[src/rtl/pipearch_common_pkg.sv]
// Shared definitions for the pipearch blocks: controller state encoding and
// the layout of the regs0 operand word.
package pipearch_common;

    typedef enum logic [1:0] {
        ST_IDLE    = 2'd0,
        ST_FORWARD = 2'd1,
        ST_DRAIN   = 2'd2
    } state_t;

    localparam int REGS0_LINES_LSB = 0;
    localparam int REGS0_LINES_W   = 16;
    localparam int REGS0_ITERS_LSB = 16;
    localparam int REGS0_ITERS_W   = 16;

    // Lines per iteration times iteration count; a 16x16 product always fits in 32 bits.
    function automatic logic [31:0] op_total(input logic [31:0] regs0);
        logic [31:0] lines;
        logic [31:0] iters;
        lines = {16'd0, regs0[REGS0_LINES_LSB +: REGS0_LINES_W]};
        iters = {16'd0, regs0[REGS0_ITERS_LSB +: REGS0_ITERS_W]};
        return lines * iters;
    endfunction

endpackage

[src/rtl/pipearch_readforward.sv]
// Forwards upstream read requests to the memory region for a fixed number of
// lines per operation and returns responses upstream with one cycle of latency.
module pipearch_readforward
    import pipearch_common::*;
#(
    parameter int DATA_WIDTH = 512,
    parameter int ADDR_WIDTH = 16
) (
    input  logic                  clk,
    input  logic                  reset,
    input  logic                  op_start,
    output logic                  op_done,
    input  logic [31:0]           regs0,
    input  logic                  fwd_re,
    input  logic [ADDR_WIDTH-1:0] fwd_raddr,
    input  logic                  fwd_rfifobram,
    output logic                  fwd_almostfull,
    output logic                  fwd_rvalid,
    output logic [DATA_WIDTH-1:0] fwd_rdata,
    output logic                  rd_re,
    output logic [ADDR_WIDTH-1:0] rd_raddr,
    output logic                  rd_rfifobram,
    input  logic                  rd_almostfull,
    input  logic                  rd_rvalid,
    input  logic [DATA_WIDTH-1:0] rd_rdata
);

    state_t                r_state;
    state_t                w_state_next;
    logic [31:0]           r_total;
    logic [31:0]           r_issued;
    logic [31:0]           r_returned;
    logic                  r_op_done;
    logic                  r_rd_re;
    logic [ADDR_WIDTH-1:0] r_rd_raddr;
    logic                  r_rd_rfifobram;
    logic                  r_fwd_rvalid;
    logic [DATA_WIDTH-1:0] r_fwd_rdata;

    logic [31:0]           w_op_total;
    logic                  w_start;
    logic                  w_start_empty;
    logic                  w_accept;
    logic                  w_resp;
    logic                  w_complete;
    logic                  w_issue_full;

    assign w_op_total    = op_total(regs0);
    assign w_start       = (r_state == ST_IDLE) && op_start;
    assign w_start_empty = w_start && (w_op_total == 32'd0);
    assign w_issue_full  = (r_issued == r_total);
    assign w_accept      = (r_state == ST_FORWARD) && fwd_re && !w_issue_full;
    assign w_resp        = (r_state != ST_IDLE) && rd_rvalid;
    assign w_complete    = w_resp && ((r_returned + 32'd1) == r_total);

    assign fwd_almostfull = rd_almostfull || (r_state != ST_FORWARD) || w_issue_full;

    // NOTE: sequential state uses non-blocking assignments so every register
    // samples the pre-edge values regardless of statement order.
    always_ff @(posedge clk) begin
        if (reset) r_state <= ST_IDLE;
        else       r_state <= w_state_next;
    end

    // NOTE: the default assignment first keeps this block free of inferred latches.
    always_comb begin
        w_state_next = r_state;
        case (r_state)
            ST_IDLE: begin
                if (w_start && !w_start_empty) w_state_next = ST_FORWARD;
            end
            ST_FORWARD: begin
                if (w_complete)                                     w_state_next = ST_IDLE;
                else if (w_accept && (r_issued + 32'd1) == r_total) w_state_next = ST_DRAIN;
            end
            ST_DRAIN: begin
                if (w_complete) w_state_next = ST_IDLE;
            end
            default: w_state_next = ST_IDLE;
        endcase
    end

    // Counters only move while an operation is active; a new start reloads them.
    always_ff @(posedge clk) begin
        if (reset) begin
            r_total    <= 32'd0;
            r_issued   <= 32'd0;
            r_returned <= 32'd0;
        end else if (w_start) begin
            r_total    <= w_op_total;
            r_issued   <= 32'd0;
            r_returned <= 32'd0;
        end else begin
            if (w_accept) r_issued   <= r_issued + 32'd1;
            if (w_resp)   r_returned <= r_returned + 32'd1;
        end
    end

    always_ff @(posedge clk) begin
        if (reset) begin
            r_op_done    <= 1'b0;
            r_rd_re      <= 1'b0;
            r_fwd_rvalid <= 1'b0;
        end else begin
            r_op_done    <= w_start_empty || w_complete;
            r_rd_re      <= w_accept;
            r_fwd_rvalid <= rd_rvalid;
        end
    end

    // NOTE: address and data registers carry no reset; they are only
    // meaningful alongside their valid strobes, which are reset.
    always_ff @(posedge clk) begin
        r_fwd_rdata <= rd_rdata;
        if (fwd_re) begin
            r_rd_raddr     <= fwd_raddr;
            r_rd_rfifobram <= fwd_rfifobram;
        end
    end

    assign op_done      = r_op_done;
    assign rd_re        = r_rd_re;
    assign rd_raddr     = r_rd_raddr;
    assign rd_rfifobram = r_rd_rfifobram;
    assign fwd_rvalid   = r_fwd_rvalid;
    assign fwd_rdata    = r_fwd_rdata;

endmodule

[config.mk]
export PLATFORM = asap7
export DESIGN_NAME = pipearch_readforward
export DESIGN_NICKNAME = d
export VERILOG_FILES = /design/src/rtl/pipearch_common_pkg.sv /design/src/rtl/pipearch_readforward.sv
export SDC_FILE = /design/constraint.sdc
export NUM_CORES = 1
export LEC_CHECK = 0
export ABC_AREA = 1
export BUFFER_PORTS_ARGS = -buffer_cell BUFx2_ASAP7_75t_R
export CORE_AREA = 3 3 34.5 34.7
export CORNER = BC
export CTS_CLUSTER_SIZE = 24
export DETAILED_ROUTE_END_ITERATION = 10
export DIE_AREA = 0 0 37.5 37.7
export PLACE_DENSITY = 0.69
export SKIP_CTS_REPAIR_TIMING = 1
export SLEW_MARGIN = 20
export SYNTH_ARGS = -nofsm -noshare
export SYNTH_HDL_FRONTEND = slang
export SYNTH_SLANG_ARGS = --single-unit
[constraint.sdc]
# times in ps, capacitances in fF
create_clock -name clk -period 980 [get_ports clk]
set_clock_uncertainty 10 [all_clocks]
set_input_delay 49 -clock clk [delete_from_list [all_inputs] [get_ports clk]]
set_output_delay 49 -clock clk [all_outputs]
set_load 0.5 [all_outputs]
---- Yosys cells after proc, flatten, opt, wreduce, memory -nomap -nowiden ----
Index checks and enable logic that the tools add are counted.
W data, S select, Z words.
word-level totals
  word-level logic and storage cells ...... 45
  register bits ........................... 630
  output and inout port bits .............. 533
  bits in latches ......................... 0
  RAM bits ................................ 0
  memories ................................ 0
  bits in read-only memories .............. 0
  input port bits ......................... 567
cells by class
  order comparisons ....................... 0
  reductions and logical operators ........ 18
  multipliers ............................. 1
  multiplexer cells ....................... 5
  divide/modulo/power cells ............... 0
  bitwise logic cells ..................... 0
  equal/unequal tests ..................... 9
  $add $sub $neg .......................... 2
  shift operators ......................... 0
operators by type and width
  kind                     count
  $eq A32 B32 Y1           3
  $add A32 B1 Y32 const B  2
  $logic_not A32 Y1        1
  $mul A16 B16 Y32         1
  $logic_and A1 B1 Y1      8
  $mux W2                  4
  $pmux W2 S3              1
  $ne A2 B1 Y1 const B     2
  $logic_or A1 B1 Y1       3
  $ne A3 B2 Y1 const B     1
  $reduce_and A3 Y1        1
  $eq A2 B1 Y1 const B     1
  $eq A2 B2 Y1 const B     1
  $logic_not A1 Y1         2
  $logic_not A2 Y1         1
  $ne A2 B2 Y1 const B     1
  $reduce_bool A2 Y1       1
  $reduce_or A2 Y1         1

---- Depth between registers and ports, before layout ----
Gate-level depths: netlist of run 1.
  depth in word-level cells ............... 7
  mapped depth ............................ 32
  mapped depth without buffers ............ 30

---- Least setup slack after synthesis of run 1 ----
Ideal clock, no wire load.
  path kind ............................... input to register
  start point ............................. input regs0[0]
  end point ............................... register r_op_done (netlist: op_done)
  data arrival time ....................... 629.3 ps
  buffers on the path ..................... 2
  cell stages on the path ................. 29
  slack ................................... 329.7 ps
  data required time ...................... 959.0 ps
  setup time .............................. 11.0 ps
  cells stage by stage .................... BUFx2 -> BUFx2 -> AND2x2 -> FAx1 -> INVx1 -> FAx1 -> NOR2x1 -> FAx1 -> INVx1 -> XOR2x2 -> FAx1 -> FAx1 -> INVx1 -> NAND2x1 -> NOR2x1 -> NAND2x1 -> NOR2x1 -> NAND2x1 -> NOR3x1 -> NAND3x1 -> NOR3x1 -> NAND3x1 -> NOR3x1 -> NAND3x1 -> NOR2x1 -> NAND3x1 -> NOR3x1 -> NAND3x1 -> AOI21x1
between the ends
  longest elaborated chain between the ends .. 4
RTL lines
  item                     line                         RTL
  from (decl)              pipearch_readforward.sv:13   input logic [31:0] regs0,
  $mul A16 B16 Y32         pipearch_common_pkg.sv:22    return lines * iters;
  named net w_op_total[7]  pipearch_readforward.sv:40   logic [31:0] w_op_total;
  $logic_not A32 Y1        pipearch_readforward.sv:50   assign w_start_empty = w_start && (w_op_total == 32'd0);
  $logic_and A1 B1 Y1      pipearch_readforward.sv:50
  $logic_or A1 B1 Y1       pipearch_readforward.sv:105  r_op_done <= w_start_empty || w_complete;
  to (signal assigned)     pipearch_readforward.sv:105
  to (decl)                pipearch_readforward.sv:33   logic r_op_done;
The timed path passes the listed nets, and every way through them passes these cells.
A chain may end at the register's enable or synchronous reset.

---- Worst setup path in the final report of run 1 ----
Ends and elaborated chain as after synthesis.

==> results of run 1 <==
[layer usage]
| metal | vias up | GRT usage | part of all wire |
|---|---|---|---|
| M7 | - | 0 | 0 |
| M6 | 8 | 0.005731 | 0.0031 |
| M5 | 26 | 0.07625 | 0.11 |
| M4 | 932 | 0.08468 | 0.16 |
| M3 | 2650 | 0.1813 | 0.42 |
| M2 | 17200 | 0.2098 | 0.31 |
| M1 | 12550 | - | - |
[synth_stat cells (19+ instances only)]
cell         n  area [µm²]
NAND2x1    139       12.16
XNOR2x2     64       10.26
BUFx2       71       5.176
INVx1     1039       45.45
OA211x2     19       2.216
NOR2x1     160       14.00
OAI21x1     38       4.432
DFFHQNx1   630       183.7
AO21x1      87       7.611
NOR3x1      24       3.849
OA21x2      29       2.960
AO22x1      30       3.937
AOI21x1     80       9.331
FAx1       191       38.99
AND2x2     274       23.97
NAND3x1     39       6.255
AND3x1      53       4.636
XOR2x2     141       22.61
[cells by family after synthesis]
| logic type | synth area share |
|---|---|
| AOI/OAI and AO/OA | 0.07911 |
| buffers and inverters | 0.1250 |
| DFF | 0.4472 |
| adders and majority gates | 0.09491 |
| and+or+nand+nor | 0.1725 |
| xor gates and xnor gates | 0.08131 |
[per-stage QoR]
step	worst slack [ps]	hold WS, ps	total power, mW	instance area (µm²)
after global placement	299.6	31.63	3.755	493.9
after detailed placement	295.3	31.68	3.774	493.9
after floorplan	329.7	29.69	3.478	410.8
after global routing	350.3	-43.42	4.741	575.6
after CTS	381.4	-49.31	4.496	509.1
final	370.8	-36.55	4.563	575.6
[power by group through the flow]
stage / sequential (mW) / combinational, mW / clock (mW)
detailed placement: 1.07 / 2.70 / 0
global placement: 1.07 / 2.68 / 0
CTS: 1.05 / 2.70 / 0.747
floorplan: 1.07 / 2.41 / 0
global route: 1.05 / 2.92 / 0.776
finish: 1.05 / 2.77 / 0.746
[final timing paths]
kind                               startpoint        endpoint  cells past startpoint
worst max register to register  r_returned[0]      r_state[0]                     14
worst max-delay path                 regs0[0]         op_done                     28
worst min register to register    r_issued[4]     r_issued[4]                      1
worst min-delay path            rd_rdata[300]  fwd_rdata[300]                      1
[flip-flops by register name (all words and copies together), names as in the netlist]
register	flops
rd_re	1
r_total	32
fwd_rvalid	1
rd_raddr	16
r_issued	32
fwd_rdata	512
op_done	1
r_returned	32
rd_rfifobram	1
r_state	2
[cell type report]
| cell class | count | share of cell area |
|---|---|---|
| clock inverters | 8 | 0.003850 |
| multi-input cells | 1435 | 0.3053 |
| well taps | 291 | 0.01474 |
| repair buffers | 2014 | 0.2552 |
| clock buffers | 47 | 0.02252 |
| inverters | 1042 | 0.07926 |
| flip-flops and latches | 630 | 0.3192 |
==> impl_results.md, run 1 <==
* Outcome: finished with violations
* Failing checks: hold timing
* Max cap viols at 0
* Clock network power share at 0.164
* Area of the die at 0.001414 mm²
* Worst path arrival time at 666 ps
* Clock-pin slew on the worst setup and hold paths at 15 ps
* CTS Buffer Depth at 3
* WS Path Type: primary input to flop
* Clock Sink Count at 630
* Slew @ Worst Pin at 211.7 ps
* Synth unique cells at 37
* Crit end category: flop
* Gpl congestion at 0.6517
* IO Count at 1,100
* Post-Route WL at 15,270 µm
* Sequential area share after synthesis at 0.4472
* Synth Warn # at 1
* Startpoint type of the worst setup path: primary input
* Fin nets at 5,916
* Buf/Inv on CP at 4
* Area grow syn2layout at 40.12%
* # rows at 116
* CP delay by family, top: adder cells
* Global-route wire length before repair at 18,400 µm
* Final min period at 609.2 ps
* Hold Fails Final Rpt at 532
* Worst path slowest cell: FAx1
* Switch Pwr at 1.892 mW
* Worst R2R Setup Slack at 577 ps
* #FFs+latches synth at 630
* Root Buffer: BUFx8
* Tcrit/Tclk final at 0.6217
* Most frequent cells in the layout: BUFx2 (2,014), INVx1 (1,039), DFFHQNx1 (630)
* Pwr Density at 7927 mW/mm²
* Sequential share of power at 0.230
* Final Util at 0.5848
* CP max stage delay at 95 ps
* Setup violations, final at 0
* Leak pwr at 353.4 nW
* Slew margin rel. at 0.3384
* Die width at 37.50 µm
* Area of the mapped netlist at 410.8 µm²
* Fraction of layout cells with a size suffix above 1 at 0.5068
* IO Port Bufs at 1,099
* Multi-input logic area at 175.7 µm²
* Vias in the first global route at 26,380
* RSZ-0062 raised after global routing: false
* Post-synth ARST share at 0
* M4 WL at 2447 µm
* WL/cell at 2.792 µm
* Placed cells at 4,500
* Storage cell area at 183.7 µm²
* Cts bufs inserted at 35
* Max frequency at 1.641 GHz
* Max-slew violations at 0
* H-tree depth at 2
* Starting density of the core at 0.4173
* Syn Nets at 3,941
* DR vias at 33,370
* Leading cell type in the layout, fill and taps excluded: BUFx2
* Post-synthesis cell count at 3,183
* Primary FF master, synth: DFFHQNx1
* Gr usage total at 0.1105
* Final setup TNS at 0 ps
* CP max FO at 18
* Core ar. at 984.3 µm²
* Max IR drop VDD at 6.766 mV
* Clock Latency Late Sink at 80 ps
* DP HPWL at 11,910 µm
* Drt first-iter violations at 759
* DRT M2 WL at 4704 µm
* Post-DR vias/cell at 6.104
* Drt drc at 0
* Logic pwr share at 0.607
* Post-route ant nets at 0
* Syn Area/Cell at 0.1291 µm²
* Layout fillers at 4,565
* Non-filler cells, final at 5,467
* Int Pwr at 2.670 mW
* Worst hold slack at -36.55 ps
* WL M3 at 6390 µm
* DIE HEIGHT at 37.70 µm
* Hold Path Class: primary input to flop
* Ant diodes at 0
* Switching Share at 0.4148
* Critical Path RT at 1036 ps
* Gr ovfl total at 0
* Drt pass-1 iters at 6
* Largest net degree at the start of global routing at 63
* CTS tree: done
(Power assumes the default switching activity.)
==> inputs of run 2 (changes only) <==
PLACE_DENSITY = 0.71   (was 0.69)
clock period = 520 ps   (was 980 ps; I/O delays follow)
==> impl_results.md, run 2 (synthesized netlist as in run 1, its figures left out) <==
* Outcome: finished with violations
* Failing checks: hold timing, setup timing
* CP max stage delay at 62 ps
* Fin nets at 6,212
* IO Port Bufs at 1,099
* Drt first-iter violations at 660
* Largest net degree at the start of global routing at 63
* Clock Sink Count at 630
* Post-route ant nets at 0
* WL/cell at 2.734 µm
* Cts bufs inserted at 34
* Global-route wire length before repair at 18,690 µm
* Leak pwr at 377.1 nW
* Most frequent cells in the layout: BUFx2 (2,048), INVx1 (1,033), DFFHQNx1 (630)
* Final min period at 526.4 ps
* Post-Route WL at 15,740 µm
* Storage cell area at 183.7 µm²
* # rows at 116
* Core ar. at 984.3 µm²
* DIE HEIGHT at 37.70 µm
* Area grow syn2layout at 46.67%
* Critical Path RT at 572 ps
* Setup WS pre-CTS at -116.9 ps
* Gpl congestion at 0.6321
* Worst R2R Path Depth at 17
* Most common cell on crit path: FAx1
* DP HPWL at 12,210 µm
* Fraction of layout cells with a size suffix above 1 at 0.5348
* Gr ovfl total at 0
* Startpoint type of the worst setup path: primary input
* Worst hold slack at -61.58 ps
* IO Count at 1,100
* Setup violations, final at 1
* Max-slew violations at 0
* Worst path slowest cell: FAx1
* CP delay by family, top: adder cells
* Drt pass-1 iters at 4
* Leading cell type in the layout, fill and taps excluded: BUFx2
* WL M3 at 6753 µm
* Slew @ Worst Pin at 218.5 ps
* Max IR drop VDD at 14.75 mV
* CP max FO at 8
* Final WS setup at -6.370 ps
* Drt drc at 0
* Ant diodes at 0
* H-tree depth at 2
* Root Buffer: BUFx8
* Clock Latency Late Sink at 77 ps
* Area of the die at 0.001414 mm²
* Hold Path Class: primary input to flop
* M4 WL at 2717 µm
* Layout fillers at 4,451
* Max frequency at 1.900 GHz
* DR vias at 34,720
* Crit end category: flop
* Max cap viols at 0
* Buf/Inv on CP at 7
* Hold Fails Final Rpt at 535
* Multi-input logic area at 177.2 µm²
* Gr usage total at 0.1119
* CTS tree: done
* Die width at 37.50 µm
* RSZ-0062 raised after global routing: true
* Slew margin rel. at 0.3173
* Post-DR vias/cell at 6.030
* WS Path Type: primary input to flop
* Clock-pin slew on the worst setup and hold paths at 14 ps
* Hold Path Depth at 1
* Tcrit/Tclk final at 1.012
* CTS Buffer Depth at 3
* Starting density of the core at 0.4173
* Final Util at 0.6121
* Worst path arrival time at 578 ps
* Critical path depth in cells at 26
* Vias in the first global route at 27,400
* Pwr Density at 16,480 mW/mm²
* Max FFs per register at 512
* DRT M2 WL at 4535 µm
==> run 2: cell count changes in the layout (fill, tap and decap cells not counted), sizes merged <==
cell	change
CKINVDC	-1
BUF	+290
INV	+1
==> run 2: cell type report <==
class | instances | area share
inverters | 1042 | 0.07587
repair buffers | 2311 | 0.2883
clock buffers | 40 | 0.01950
flip-flops and latches | 630 | 0.3049
multi-input cells | 1435 | 0.2941
well taps | 291 | 0.01408
clock inverters | 8 | 0.003291
==> run 2: path summary, 6_finish.rpt <==
| path | from | endpoint | slack, ps |
|---|---|---|---|
| setup / recovery | regs0[28] | r_state[0] | -6 |
| hold / removal | rd_rdata[78] | fwd_rdata[78] | -62 |
| setup reg to reg | r_returned[0] | r_state[0] | 112 |
| hold reg to reg | r_issued[4] | r_issued[4] | 32 |
==> run 2: power breakdown <==
part           switching [mW]  total, mW  internal, mW
combinational            3.10       6.63          3.52
clock                   0.666       1.33         0.662
sequential             0.0699       1.98          1.91
==> run 2: metrics by stage <==
stage	std cells	power [mW]	TNS, ps	cell area [µm²]	hold WS, ps
2_1_floorplan	3183	6.580	-382.7	413.8	6.802
3_3_place_gp	4726	8.305	-1238	515.1	17.80
3_5_place_dp	4726	8.345	-1428	515.1	17.86
4_1_cts	4774	9.629	-77.33	528.8	-75.97
5_1_grt	5757	10.29	-38.21	602.5	-69.12
6_report	5757	9.929	-6.370	602.5	-61.58
==> run 2: routing by layer <==
| layer | up-vias | track usage | part of all wire |
|---|---|---|---|
| M7 | - | 0 | 0 |
| M6 | 0 | 0 | 0.00038 |
| M5 | 14 | 0.07945 | 0.11 |
| M4 | 961 | 0.09225 | 0.17 |
| M3 | 2775 | 0.1856 | 0.43 |
| M2 | 17830 | 0.2052 | 0.29 |
| M1 | 13140 | - | - |
==> inputs of run 3 (changes only) <==
CORE_AREA = unset   (was 3 3 34.5 34.7)
CORE_MARGIN = 3   (was unset)
CORE_UTILIZATION = 40   (was unset)
DIE_AREA = unset   (was 0 0 37.5 37.7)
PLACE_DENSITY = 0.69   (was 0.71)
==> impl_results.md, run 3 (synthesized netlist as in run 1, its figures left out) <==
* Outcome: finished with violations
* Failing checks: hold timing, setup timing
* Slew margin rel. at 0.3497
* IO Count at 1,100
* Most common cell on crit path: INVx1
* CP max FO at 13
* Slew @ Worst Pin at 208.1 ps
* Clock-pin slew on the worst setup and hold paths at 18 ps
* Tcrit/Tclk final at 1.009
* Ant diodes at 0
* Die width at 38.05 µm
* Gpl congestion at 0.6420
* Area of the die at 0.001448 mm²
* Final Util at 0.5967
* Gr ovfl total at 0
* Max cap viols at 0
* Core ar. at 0.001012 mm²
* Setup violations, final at 1
* Leading cell type in the layout, fill and taps excluded: BUFx2
* Leak pwr at 377.8 nW
* Vias in the first global route at 27,060
* WL M3 at 6527 µm
* M4 WL at 2680 µm
* Global-route wire length before repair at 18,640 µm
* Worst r2r src: r_returned[0]
* Min-delay src: rd_rdata[369]
* Drt first-iter violations at 616
* Starting density of the core at 0.4061
* Post-DP Area at 514.8 µm²
* CP max stage delay at 44 ps
* Max IR drop VDD at 16.30 mV
* Post-Route WL at 15,590 µm
* Final min period at 524.6 ps
* Max frequency at 1.906 GHz
* Fraction of layout cells with a size suffix above 1 at 0.5351
* Hold Path Class: primary input to flop
* CTS tree: done
* WL/cell at 2.706 µm
* Final WS setup at -4.603 ps
* Crit end category: flop
* Clock Sink Count at 630
* Largest net degree at the start of global routing at 45
* Pwr Density at 16,750 mW/mm²
* Post-route ant nets at 0
* Final instance area at 603.6 µm²
* Drt drc at 0
* DIE HEIGHT at 38.05 µm
* WS Path Type: primary input to flop
* # rows at 117
* Hold Fails Final Rpt at 535
* Post-DR vias/cell at 5.985
* Worst path slowest cell: FAx1
* IO Port Bufs at 1,099
* Max-slew violations at 0
* Critical Path Source: regs0[23]
* Root Buffer: BUFx8
* Cts bufs inserted at 35
* DRT M2 WL at 4644 µm
* Area grow syn2layout at 46.95%
* Drt pass-1 iters at 4
* Worst hold slack at -61.27 ps
* Max FFs per register at 512
* Critical Path RT at 572 ps
* Gr usage total at 0.1095
* DP HPWL at 12,310 µm
* Fin nets at 6,211
* Startpoint type of the worst setup path: primary input
* CTS Buffer Depth at 3
* Worst path arrival time at 576 ps
* Max Used Layer: M7
* Most frequent cells in the layout: BUFx2 (2,048), INVx1 (1,033), DFFHQNx1 (630)
* DR vias at 34,490
* RSZ-0062 raised after global routing: true
* Clock Latency Late Sink at 77 ps
* H-tree depth at 2
==> run 3: cell count changes in the layout (fill, tap and decap cells not counted), moves of 2 or more <==
cell / before / now
INVx6: 1 / 3
BUFx3: 239 / 237
BUFx6f: 20 / 17
BUFx12f: 0 / 5
CKINVDCx12: 0 / 3
INVx3: 2 / 4
CKINVDCx5p33: 0 / 2
==> run 3: worst max-delay path, delay by kind of cell <==
kind | cells | cell delay (ps)
buf+inv | 9 | 132
xor+xnor | 2 | 54
compound gates | 5 | 73
simple gates | 7 | 87
fa+ha+maj | 6 | 196
==> run 3: path summary, 6_finish.rpt <==
path                     to  slack, ps  cells after the start
max reg2reg      r_state[0]        121                     17
min reg2reg     r_issued[4]         32                      1
max              r_state[0]         -5                     29
min          fwd_rdata[369]        -61                      1
==> run 3: layout make-up <==
type,instances,area [µm²]
clock buffers,42,11.71
clock inverters,12,2.697
fillers,4617,407.9
inverters,1042,45.72
multi-input cells,1435,177.2
flip-flops and latches,630,183.7
well taps,293,8.544
repair buffers,2309,174.1
==> run 3: stage by stage <==
step	hold WS, ps	instances	worst slack (ps)	TNS (ps)	power, mW
2_1_floorplan	6.802	3183	-81.89	-382.7	6.580
3_3_place_gp	17.80	4724	-108.5	-1297	8.450
3_5_place_dp	17.87	4724	-112.0	-1359	8.486
4_1_cts	-75.19	4778	-25.53	-56.48	9.782
5_1_grt	-67.02	5763	-26.45	-58.43	10.51
6_report	-61.27	5763	-4.603	-4.603	10.11
==> run 3: power by group <==
part	switching, mW	total (mW)	leakage [nW]	internal, mW
clock network	0.683	1.34	13.0	0.658
registers	0.0701	1.98	96.3	1.91
logic	3.15	6.80	269	3.65
==> run 3: per-layer routing <==
layer  vias up  global-route usage
M7           -                   0
M6           6                   0
M5          10             0.07538
M4         913             0.08520
M3        2759              0.1777
M2       17660              0.2118
M1       13140                   -
